File: config.mk
export PLATFORM = asap7
export DESIGN_NAME = adc_sample_scheduler
export DESIGN_NICKNAME = d
export VERILOG_FILES = /design/src/rtl/adc_sample_scheduler.sv
export SDC_FILE = /design/constraint.sdc
export NUM_CORES = 1
export LEC_CHECK = 0
export ABC_CLOCK_PERIOD_IN_PS = 830
export BUFFER_PORTS_ARGS = -buffer_cell BUFx2_ASAP7_75t_R
export CAP_MARGIN = 20
export CORE_ASPECT_RATIO = 0.5
export CORE_MARGIN = 0.5
export CORE_UTILIZATION = 35
export CORNER = TC
export CTS_CLUSTER_SIZE = 20
export DETAILED_ROUTE_END_ITERATION = 12
export SYNTH_ARGS = -nofsm -noshare
export SYNTH_HDL_FRONTEND = slang
export SYNTH_SLANG_ARGS = --single-unit
File: constraint.sdc
# times in ps, capacitances in fF
create_clock -name clock_clk -period 830 [get_ports clock_clk]
set_clock_uncertainty 20 [all_clocks]
set_input_delay 124.5 -clock clock_clk [delete_from_list [all_inputs] [get_ports clock_clk]]
set_output_delay 124.5 -clock clock_clk [all_outputs]
set_load 0.5 [all_outputs]
File: src/rtl/adc_sample_scheduler.sv
// Frame-rate scheduler for the MAX10 modular ADC command/response interface.
// Each frame tick walks the enabled channels in ascending order, one command outstanding at a time.
module adc_sample_scheduler #(
    parameter int unsigned SAMPLE_DIV  = 6250,
    parameter int unsigned TIMEOUT_CYC = 1023
) (
    input  logic        clock_clk,
    input  logic        reset_sink_reset_n,
    input  logic        enable,
    input  logic [7:0]  ch_mask,
    output logic        command_valid,
    input  logic        command_ready,
    output logic [4:0]  command_channel,
    output logic        command_startofpacket,
    output logic        command_endofpacket,
    input  logic        response_valid,
    input  logic [4:0]  response_channel,
    input  logic [11:0] response_data,
    output logic        sample_valid,
    output logic [11:0] sample_data,
    output logic [4:0]  sample_channel,
    output logic        frame_done,
    output logic        busy,
    output logic [7:0]  overrun_count,
    output logic [7:0]  timeout_count
);

    localparam logic [15:0] DivLast     = 16'(SAMPLE_DIV - 1);
    localparam logic [15:0] TimeoutLast = 16'(TIMEOUT_CYC - 1);

    typedef enum logic [1:0] {StIdle, StCmd, StWaitRsp} state_e;

    state_e      r_state, w_state_nxt;
    logic [15:0] r_div_cnt;
    logic [15:0] r_wait_cnt, w_wait_nxt;
    logic [7:0]  r_act_mask, w_act_nxt;
    logic [2:0]  r_sel, w_sel_nxt;
    logic        r_sample_valid, r_frame_done;
    logic [11:0] r_sample_data;
    logic [4:0]  r_sample_channel;
    logic [7:0]  r_overrun_count, r_timeout_count;

    logic        w_tick, w_accept, w_timeout, w_last;
    logic [2:0]  w_first_req, w_lo_act, w_hi_act, w_nxt_act;

    assign w_tick = enable && (r_div_cnt == DivLast);

    always_ff @(posedge clock_clk or negedge reset_sink_reset_n) begin
        if (!reset_sink_reset_n) begin
            r_div_cnt <= '0;
        end else if (!enable || w_tick) begin
            r_div_cnt <= '0;
        end else begin
            r_div_cnt <= r_div_cnt + 16'd1;
        end
    end

    // Priority scans: lowest/highest set bit and the next set bit above the current selection.
    always_comb begin
        w_first_req = '0;
        w_lo_act    = '0;
        w_hi_act    = '0;
        w_nxt_act   = '0;
        for (int i = 7; i >= 0; i--) begin
            if (ch_mask[i])                           w_first_req = 3'(i);
            if (r_act_mask[i])                        w_lo_act    = 3'(i);
            if (r_act_mask[i] && (i > int'(r_sel)))   w_nxt_act   = 3'(i);
        end
        for (int i = 0; i < 8; i++) begin
            if (r_act_mask[i]) w_hi_act = 3'(i);
        end
    end

    assign w_last = (r_sel == w_hi_act);

    always_comb begin
        w_state_nxt = r_state;
        w_act_nxt   = r_act_mask;
        w_sel_nxt   = r_sel;
        w_wait_nxt  = r_wait_cnt;
        w_accept    = 1'b0;
        w_timeout   = 1'b0;
        unique case (r_state)
            StIdle: begin
                if (w_tick && (ch_mask != '0)) begin
                    w_act_nxt   = ch_mask;
                    w_sel_nxt   = w_first_req;
                    w_state_nxt = StCmd;
                end
            end
            StCmd: begin
                if (command_ready) begin
                    w_wait_nxt  = '0;
                    w_state_nxt = StWaitRsp;
                end
            end
            StWaitRsp: begin
                // Expiry wins over a response arriving in the same cycle.
                if (r_wait_cnt == TimeoutLast) begin
                    w_timeout   = 1'b1;
                    w_wait_nxt  = '0;
                    w_state_nxt = StIdle;
                end else if (response_valid) begin
                    w_accept    = 1'b1;
                    w_wait_nxt  = '0;
                    if (w_last) begin
                        w_state_nxt = StIdle;
                    end else begin
                        w_sel_nxt   = w_nxt_act;
                        w_state_nxt = StCmd;
                    end
                end else begin
                    w_wait_nxt = r_wait_cnt + 16'd1;
                end
            end
            default: w_state_nxt = StIdle;
        endcase
    end

    always_ff @(posedge clock_clk or negedge reset_sink_reset_n) begin
        if (!reset_sink_reset_n) begin
            r_state    <= StIdle;
            r_act_mask <= '0;
            r_sel      <= '0;
            r_wait_cnt <= '0;
        end else begin
            r_state    <= w_state_nxt;
            r_act_mask <= w_act_nxt;
            r_sel      <= w_sel_nxt;
            r_wait_cnt <= w_wait_nxt;
        end
    end

    always_ff @(posedge clock_clk or negedge reset_sink_reset_n) begin
        if (!reset_sink_reset_n) begin
            r_sample_valid   <= 1'b0;
            r_frame_done     <= 1'b0;
            r_sample_data    <= '0;
            r_sample_channel <= '0;
            r_overrun_count  <= '0;
            r_timeout_count  <= '0;
        end else begin
            r_sample_valid <= w_accept;
            r_frame_done   <= w_accept && w_last;
            if (w_accept) begin
                r_sample_data    <= response_data;
                r_sample_channel <= response_channel;
            end
            if (w_timeout && (r_timeout_count != 8'hFF)) begin
                r_timeout_count <= r_timeout_count + 8'd1;
            end
            if (w_tick && (r_state != StIdle) && (r_overrun_count != 8'hFF)) begin
                r_overrun_count <= r_overrun_count + 8'd1;
            end
        end
    end

    assign command_valid         = (r_state == StCmd);
    assign command_channel       = command_valid ? ({2'b00, r_sel} + 5'd1) : 5'd0;
    assign command_startofpacket = command_valid && (r_sel == w_lo_act);
    assign command_endofpacket   = command_valid && w_last;
    assign busy                  = (r_state != StIdle);
    assign sample_valid          = r_sample_valid;
    assign sample_data           = r_sample_data;
    assign sample_channel        = r_sample_channel;
    assign frame_done            = r_frame_done;
    assign overrun_count         = r_overrun_count;
    assign timeout_count         = r_timeout_count;

endmodule

==> flow_summary.toml, run 1 <==
[floorplan]
die_h_um = 10.65
core-area_um2 = 181.7
initial_core_util_pct = 35.89
io_pins = 74
rows = 35
die_w_um = 20.30
die_area_um2 = 216.2

[synth]
ys_types = 34
syn_area_per_cell_um2 = 0.1396
ys_ff_latch = 80
ys_warn_count = 1
syn_inst = 467
seq_area_frac_synth_pct = 46.51
post_synth_instance_area_um2 = 65.20

[hold_path]
hp-class = "input pin to async pin"

[layout]
drive_above_1_share_pct = 29.08
fin_util_pct = 42.18
stdcell_count = 689
area_growth_pct = 17.53
diodes = 0
final_nets = 644
fillers = 896

[timing]
setup_tns_ps = 0
hold_viol_final = 0
rsz0062_at_grt = "no"
final.min_clock_period_ps = 504.8
maxSlewViolCount = 0
fin_crit_sh_pct = 60.82
slew_headroom_pct = 25.88
setup_violations = 0
fmax_mhz = 1981
worst_pin_slew_ps = 237.2
holdWs_ps = 37.86

[routing]
drt_iter0_markers = 162
routed_wl_mm = 1.197
vias = 4594
wl_per_cell_um = 1.737
via_per_inst = 6.668
first_pass_iters = 3
ant_nets = 0
drcViolationCount = 0

[grt]
grt_usage_pct = 7.036
overflow = 0
grt_pass1_vias = 4128
grt_pass1_wl_mm = 1.961
grt_max_degree = 67

[power]
p_seq_share_pct = 37.8
leakage_nw = 53.59
p_per_area_nw_per_um2 = 4232
pwr-share-clk_pct = 23.0
peakVddDrop_v = 0.001264
power_frac_comb_pct = 39.2
power.switching_mw = 0.1192
p_int_mw = 0.2050
p_sw_share_pct = 36.77

[setup_path]
cp_data_required_time_ps = 686
path_cells = "AND5x1 > OA211x2 > AOI211x1 > OR3x1 > INVx1 > AND2x2 > BUFx2"
slowest_delay_ps = 110
worstSetupEndpointType = "output port"
arrival_ps = 360
worstSetupStartpointType = "flip-flop"
cp_max_fo = 14
cp_slowest_cell = "DFFASRHQNx1"
worstSetupPathType = "flip-flop to output port"
r2r_setup_slack_ps = 409
worstRegToRegCells = 6
rr_endpoint = "r_div_cnt[14]$_DFF_PN0_"
r2r_start = "r_div_cnt[0]$_DFF_PN0_"

[clocking]
cts_repair_resize_count = 0
cts_sinks = 80
clock_latency_ps = 65
clk_pin_slew_ps = 27
cts_max_path_buffers = 2
cts_htree_levels = 3
cts-root-buf = "BUFx4"
hold_buffers = 0
cts_tree = "done"
post-cts-setup-buffers = 0
numCtsBuffers = 9

[job]
drv_cap = 0

[place]
dp.cells = 673
gp_congestion = 0.5407
numPortBuffers = 72
dp.final_hpwl_um = 874.7

[outcome]
status = "finished, final reports clean"
==> worst max-delay path by stage <==
stage,startpoint,to,slack [ps],depth (start not counted)
floorplan,r_div_cnt[0]$_DFF_PN0_,r_div_cnt[14]$_DFF_PN0_,439,6
global placement,r_sel[2]$_DFFE_PN0P_,command_endofpacket,402,7
detailed placement,ch_mask[5],r_sel[1]$_DFFE_PN0P_,396,7
CTS,r_sel[2]$_DFFE_PN0P_,command_endofpacket,324,7
global route,r_sel[2]$_DFFE_PN0P_,command_endofpacket,312,7
finish,r_sel[2]$_DFFE_PN0P_,command_endofpacket,325,7
==> routing by layer <==
| metal | track usage (%) | wire (um) | vias to the layer above |
|---|---|---|---|
| M7 | 0 | 0 | - |
| M2 | 17.51 | 507 | 2546 |
| M5 | 1.676 | 31 | 0 |
| M3 | 13.35 | 563 | 207 |
| M1 | - | - | 1790 |
| M6 | 0 | 0 | 0 |
| M4 | 1.952 | 96 | 51 |
==> cell families (layout without fill, tap and decap cells) <==
group	count (synthesis)	in the layout	share of synthesized area, %
DFF	80	80	46.51
AOI/OAI and AO/OA	87	87	14.36
xor gates and xnor gates	21	21	5.165
buffers and inverters	84	157	6.351
and+or+nand+nor	193	193	27.48
other	2	81	0.1342
==> cells in the final DEF, fill, tap and decap left out, types with 3 or more instances in the layout <==
cell type,netlist,layout
XNOR2x2,12,12
AND4x1,5,5
OR2x2,11,11
OR3x1,24,24
NAND2x1,39,39
AO21x1,35,35
OR5x1,10,10
AND5x1,5,5
BUFx4,0,9
OA211x2,5,5
OR4x1,15,15
BUFx2,16,72
XOR2x2,9,9
TIEHIx1,1,80
AOI21x1,7,7
DFFASRHQNx1,80,80
INVx1,68,68
NOR2x1,10,10
AND3x1,34,34
AO32x1,3,3
AND2x2,35,35
OAI21x1,13,13
OA21x2,15,15
==> power groups by stage <==
stage	clock, mW	combinational, mW	sequential, mW
floorplan	0	0.104	0.118
global placement	0	0.127	0.125
detailed placement	0	0.127	0.125
CTS	0.0766	0.128	0.123
global route	0.0799	0.135	0.124
finish	0.0747	0.127	0.123
==> through the flow <==
stage / cell area (um2) / total power, mW / worst slack [ps]
after CTS: 76.63 / 0.3268 / 323.6
after detailed placement: 74.87 / 0.2524 / 395.6
final: 76.63 / 0.3243 / 325.2
after floorplan: 68.66 / 0.2217 / 438.9
after global placement: 74.87 / 0.2524 / 401.8
after global routing: 76.63 / 0.3383 / 312.4
==> area by class of cell <==
type	instances	area, um2	share of cell area, %
clock buffers	11	1.298	1.693
clock inverters	5	0.4666	0.6088
inverters	68	2.974	3.881
multi-input cells	301	30.65	39.99
flip-flops and latches	80	30.33	39.57
well taps	70	2.041	2.664
tie cells	81	3.543	4.623
repair buffers	73	5.336	6.963
==> state kept, by name (all words and copies together) (netlist names) <==
signal          cells
sample_data        12
r_wait_cnt         16
sample_channel      5
r_state             2
r_div_cnt          16
r_act_mask          8
timeout_count       8
overrun_count       8
sample_valid        1
frame_done          1
r_sel               3
==> worst max-delay path, delay by kind of cell, from the launching register on <==
| family | cells | cell delay (ps) |
|---|---|---|
| compound gates | 2 | 42 |
| flops | 1 | 110 |
| simple gates | 3 | 113 |
| buf+inv | 2 | 29 |
==> synth_stat cells <==
library cell | instances | share of area [%]
INVx1 | 68 | 4.6
AND3x1 | 34 | 4.6
OR5x1 | 10 | 1.8
AOI22x1 | 1 | 0.22
AND2x2 | 35 | 4.7
TIEHIx1 | 1 | 0.067
AO21x1 | 35 | 4.7
DFFASRHQNx1 | 80 | 47
AOI211x1 | 2 | 0.54
NOR3x1 | 2 | 0.49
AO32x1 | 3 | 0.54
TIELOx1 | 1 | 0.067
OA211x2 | 5 | 0.89
AOI221x1 | 1 | 0.31
AO33x2 | 1 | 0.22
NOR2x1 | 10 | 1.3
XOR2x2 | 9 | 2.2
OR4x1 | 15 | 2.3
AO22x1 | 1 | 0.20
XNOR2x2 | 12 | 3.0
AOI21x1 | 7 | 1.3
AND5x1 | 5 | 0.89
NAND2x1 | 39 | 5.2
OA22x2 | 1 | 0.22
AO211x2 | 1 | 0.36
OR2x2 | 11 | 1.5
OAI21x1 | 13 | 2.3
AND3x2 | 1 | 0.16
OA21x2 | 15 | 2.3
NAND3x1 | 2 | 0.49
AO221x1 | 1 | 0.22
AND4x1 | 5 | 0.78
BUFx2 | 16 | 1.8
OR3x1 | 24 | 3.2
No activity file was read; power rests on OpenSTA's default activity.
==> run 2: changes to the inputs <==
--- a/config.mk
+++ b/config.mk
@@ -5,7 +5,7 @@
 export SDC_FILE = /design/constraint.sdc
 export NUM_CORES = 1
 export LEC_CHECK = 0
-export ABC_CLOCK_PERIOD_IN_PS = 830
+export ABC_CLOCK_PERIOD_IN_PS = 410
 export BUFFER_PORTS_ARGS = -buffer_cell BUFx2_ASAP7_75t_R
 export CAP_MARGIN = 20
 export CORE_ASPECT_RATIO = 0.5
==> constraint.sdc (replaced) <==
# times in ps, capacitances in fF
create_clock -name clock_clk -period 410 [get_ports clock_clk]
set_clock_uncertainty 20 [all_clocks]
set_input_delay 61.5 -clock clock_clk [delete_from_list [all_inputs] [get_ports clock_clk]]
set_output_delay 61.5 -clock clock_clk [all_outputs]
set_load 0.5 [all_outputs]
==> run 2 against run 1 <==
Against the previous run: final area is 4.5% higher; critical path type unchanged; total power grew 110%; global-route usage rose by 0.19 points; critical endpoint is now command_startofpacket; highest routed layer unchanged; sequential power rose by 92%; critical path depth is the same; combinational power up 130%; largest cell class unchanged.
==> flow_summary.toml, run 2 (same netlist as run 1, synthesis figures left out) <==
[timing]
setup_violations = 0
final.min_clock_period_ps = 403.0
setup_tns_ps = 0
hold_viol_final = 0
slew_headroom_pct = 60.03
maxSlewViolCount = 0
fmax_mhz = 2481
worst_pin_slew_ps = 127.9
rsz0062_at_grt = "yes"
fin_crit_sh_pct = 98.30

[routing]
vias = 4764
routed_wl_mm = 1.227
first_pass_iters = 4
drcViolationCount = 0
wl_per_cell_um = 1.679
ant_nets = 0
via_per_inst = 6.517
drt_iter0_markers = 59

[setup_path]
r2r_start = "r_div_cnt[4]$_DFF_PN0_"
worstSetupPathType = "flip-flop to output port"
arrival_ps = 322
worstSetupEndpointType = "output port"
r2r_setup_slack_ps = 22
worstSetupStartpointType = "flip-flop"
cp_data_required_time_ps = 329
critPathLaunch = "r_act_mask[5]$_DFFE_PN0P_"
worstRegToRegCells = 6
rr_endpoint = "r_div_cnt[14]$_DFF_PN0_"
cp_max_fo = 6

[power]
leakage_nw = 58.14
p_sw_share_pct = 36.69
power_frac_comb_pct = 42.9
pwr-share-clk_pct = 22.0
p_total_mw = 0.6709
p_seq_share_pct = 35.1
power.switching_mw = 0.2461
p_int_mw = 0.4247
peakVddDrop_v = 0.002401
p_per_area_nw_per_um2 = 8377

[hold_path]
hp-class = "input pin to async pin"

[layout]
diodes = 0
final_nets = 686
drive_above_1_share_pct = 33.74
area_growth_pct = 22.83
final_common_cell = "BUFx2"
final_cell_mix = "BUFx2 (94), DFFASRHQNx1 (80), TIEHIx1 (80)"
final_cell_area_um2 = 80.09
fin_util_pct = 44.09
stdcell_count = 731

[grt]
grt_pass1_vias = 4397
grt_usage_pct = 7.224
overflow = 0
grt_max_degree = 81
grt_pass1_wl_mm = 2.034

[floorplan]
rows = 35
die_h_um = 10.65
die_w_um = 20.30
initial_core_util_pct = 35.89
die_area_um2 = 216.2
core-area_um2 = 181.7
io_pins = 74

[place]
placed_cell_area_um2 = 76.03
dp.cells = 685
numPortBuffers = 72
dp.final_hpwl_um = 887.8
gp_congestion = 0.5354

[clocking]
cts_max_path_buffers = 2
cts_sinks = 80
cts_tree = "done"
numCtsBuffers = 9
clk_pin_slew_ps = 29
clock_latency_ps = 66
cts-root-buf = "BUFx4"
cts_htree_levels = 3

[job]
drv_cap = 0

[outcome]
status = "finished, final reports clean"
==> run 2: cell types whose count changed in the layout (fill, tap and decap cells not counted), sizes merged <==
cell  delta
BUF     +42
==> run 2: how the worst max path moves through the flow <==
stage                         endpoint  slack (ps)
3_5_place_dp   r_div_cnt[14]$_DFF_PN0_          28
6_report         command_startofpacket           7
5_1_grt            command_endofpacket          -4
4_1_cts          command_startofpacket           4
2_1_floorplan  r_div_cnt[14]$_DFF_PN0_          19
3_3_place_gp   r_div_cnt[14]$_DFF_PN0_          33
==> run 2: critical path, stage by stage, from the launching register on <==
cell         delay, ps
DFFASRHQNx1         80
AND2x2              37
NAND2x1             12
AND5x1              43
XOR2x2              24
AND3x1              24
OA21x2              22
BUFx3               15
==> run 2: layout make-up <==
class | count | area [um2]
sequential | 80 | 30.33
clock inverter | 5 | 0.4811
timing repair buffer | 115 | 8.821
multi-input combinational | 301 | 30.71
inverter | 68 | 2.974
tie | 81 | 3.543
clock buffer | 11 | 1.196
tap | 70 | 2.041
fill | 951 | 101.6
==> run 2: repair_timing <==
action / 4_1_cts / 5_1_grt
endpoints found under the setup margin: 2 / 2
gates resized for setup: 0 / 3
gates cloned: 0 / 0
hold endpoints to repair: 46 / 2
pin swaps: 1 / 3
hold buffers: 21 / 2
setup buffers: 7 / 0
==> run 2: per-layer routing <==
layer / GRT usage (%) / wire (um) / vias up
M5: 1.636 / 30 / 0
M1: - / - / 1874
M4: 1.843 / 93 / 49
M6: 0 / 0 / 0
M7: 0 / 0 / -
M3: 14.34 / 584 / 223
M2: 17.48 / 518 / 2618
==> run 2: power by group through the flow <==
stage          registers, mW  logic, mW  clock network [mW]
5_1_grt                0.238      0.304               0.158
3_3_place_gp           0.243      0.277                   0
6_report               0.236      0.288               0.147
2_1_floorplan          0.238      0.211                   0
3_5_place_dp           0.243      0.279                   0
4_1_cts                0.236      0.290               0.151
==> run 2: stage by stage <==
step | hold slack (ps) | setup slack, ps
CTS | 0.4837 | 4.252
global placement | 43.93 | 32.62
finish | 3.575 | 6.955
floorplan | 20.34 | 18.90
global route | -0.05946 | -4.302
detailed placement | 43.64 | 28.26
==> run 3: changes to the inputs <==
--- a/config.mk
+++ b/config.mk
@@ -14,6 +14,7 @@
 export CORNER = TC
 export CTS_CLUSTER_SIZE = 20
 export DETAILED_ROUTE_END_ITERATION = 12
+export SETUP_SLACK_MARGIN = 30.0
 export SYNTH_ARGS = -nofsm -noshare
 export SYNTH_HDL_FRONTEND = slang
 export SYNTH_SLANG_ARGS = --single-unit
==> run 3 against run 2 <==
Against the previous run: wire length is 0.57% higher; non-clock buffer count is 6 higher; final cell count is 0.82% higher; flip-flop and latch count stayed put; fmax is 1.8% higher; via count is 1.0% higher; sequential power hardly changed; sequential share of layout area is 0.21 points lower; total power is 1.6% lower; largest power group unchanged.
==> flow_summary.toml, run 3 (same netlist as run 1, synthesis figures left out) <==
[timing]
fin_crit_sh_pct = 96.54
setup_violations = 0
worst_pin_slew_ps = 128.6
setup_tns_ps = 0
holdWs_ps = 3.245
hold_viol_final = 0
final.min_clock_period_ps = 395.8
fmax_mhz = 2526
rsz0062_at_grt = "yes"
slew_headroom_pct = 59.81
maxSlewViolCount = 0

[grt]
grt_usage_pct = 7.233
grt_use_m4_pct = 1.879
overflow = 0
grt_use_m2_pct = 17.47
grt_pass1_wl_mm = 2.048
use_m3_pct = 14.52
grt_max_degree = 60
grt_pass1_vias = 4385
grt_busiest_layer = "M2"

[floorplan]
io_pins = 74
die_w_um = 20.30
initial_core_util_pct = 35.89
die_area_um2 = 216.2
die_h_um = 10.65
rows = 35
core-area_um2 = 181.7

[place]
numPortBuffers = 72
gp_congestion = 0.5458
dp.cells = 684
dp.final_hpwl_um = 903.2

[routing]
drcViolationCount = 0
drt_iter0_markers = 119
wl_per_cell_um = 1.674
routed_wl_mm = 1.234
via_per_inst = 6.529
first_pass_iters = 2
ant_nets = 0
vias = 4812

[hold_path]
whs_path_depth = 2
hold_path_end = "r_act_mask[7]$_DFFE_PN0P_"
hp-class = "input pin to flip-flop"
hold_start = "ch_mask[7]"

[setup_path]
worstSetupPathType = "flip-flop to output port"
cp_data_required_time_ps = 329
worstSetupStartpointType = "flip-flop"
r2r_start = "r_div_cnt[3]$_DFF_PN0_"
r2r_setup_slack_ps = 39
cp_max_fo = 6
rr_endpoint = "r_div_cnt[14]$_DFF_PN0_"
worstRegToRegCells = 6
worstSetupEndpointType = "output port"
arrival_ps = 314

[power]
peakVddDrop_v = 0.002313
p_per_area_nw_per_um2 = 8197
leakage_nw = 59.22

[layout]
fillers = 930
final_common_cell = "BUFx2"
drive_above_1_share_pct = 34.48
final_nets = 692
area_growth_pct = 23.52
final_cell_mix = "BUFx2 (94), DFFASRHQNx1 (80), TIEHIx1 (80)"
stdcell_count = 737
diodes = 0

[job]
drv_cap = 0

[clocking]
cts_tree = "done"
cts_max_path_buffers = 2
cts_sinks = 80
cts_htree_levels = 3
cts-root-buf = "BUFx4"
clk_pin_slew_ps = 24
clock_latency_ps = 64
numCtsBuffers = 9

[outcome]
status = "finished, final reports clean"
## run 3: cell types whose count changed in the layout (fill, tap and decap cells not counted), moves of 2 or more
cell,change
BUFx6f,+4
BUFx3,+4
BUFx10,-2
INVx3,+3
## run 3: worst max path at each step
stage | start | endpoint | slack (ps) | cells after the start
final | r_act_mask[5]$_DFFE_PN0P_ | command_startofpacket | 14 | 7
after floorplan | r_div_cnt[1]$_DFF_PN0_ | r_div_cnt[14]$_DFF_PN0_ | 32 | 6
after global placement | r_div_cnt[4]$_DFF_PN0_ | r_div_cnt[14]$_DFF_PN0_ | 45 | 6
after global routing | r_act_mask[5]$_DFFE_PN0P_ | command_startofpacket | 0.4 | 7
after detailed placement | r_div_cnt[4]$_DFF_PN0_ | r_div_cnt[14]$_DFF_PN0_ | 38 | 6
after CTS | r_act_mask[5]$_DFFE_PN0P_ | command_startofpacket | 13 | 7
## run 3: power breakdown
group | switching [mW] | total [mW] | internal, mW
clock | 0.0820 | 0.132 | 0.0498
sequential | 0.0220 | 0.236 | 0.214
combinational | 0.139 | 0.293 | 0.154
total | 0.243 | 0.660 | 0.418
## run 3: repair_timing
item                                   4_1_cts  5_1_grt
setup buffers                                9        6
pin swaps                                    9        3
resized for setup                            5        1
hold buffers                                18        4
endpoints found under the hold margin       38        6
setup endpoints to repair                    2        3
## run 3: stage by stage
step,total power [mW],utilization (%),setup WS (ps),cell area (um2)
2_1_floorplan,0.4488,-,32.40,68.66
3_3_place_gp,0.5200,41.77,44.68,75.89
3_5_place_dp,0.5215,41.77,38.04,75.89
4_1_cts,0.6636,43.88,12.88,79.71
5_1_grt,0.6899,44.33,0.3617,80.54
6_report,0.6602,44.33,14.18,80.54
## run 3: area by class of cell
type                       count  area (um2)  area share (%)
tie                           81       3.543           4.399
tap                           70       2.041           2.534
multi-input combinational    301       30.71           38.12
clock buffer                  11       1.064           1.322
inverter                      68       2.989           3.711
sequential                    80       30.33           37.65
clock inverter                 5      0.3937          0.4888
timing repair buffer         121       9.477           11.77
## run 3: critical path: stages, from the launching register on
cell and delay (ps):
DFFASRHQNx1 80, AND2x2 36, NAND2x1 11, AND5x1 41
XOR2x2 23, AND3x1 24, OA21x2 21, BUFx3 15
## run 3: metal layers
metal / vias up / routed length, um
M1: 1886 / -
M2: 2650 / 510
M3: 229 / 598
M4: 47 / 98
M5: 0 / 25
M6: 0 / 0
M7: - / 0
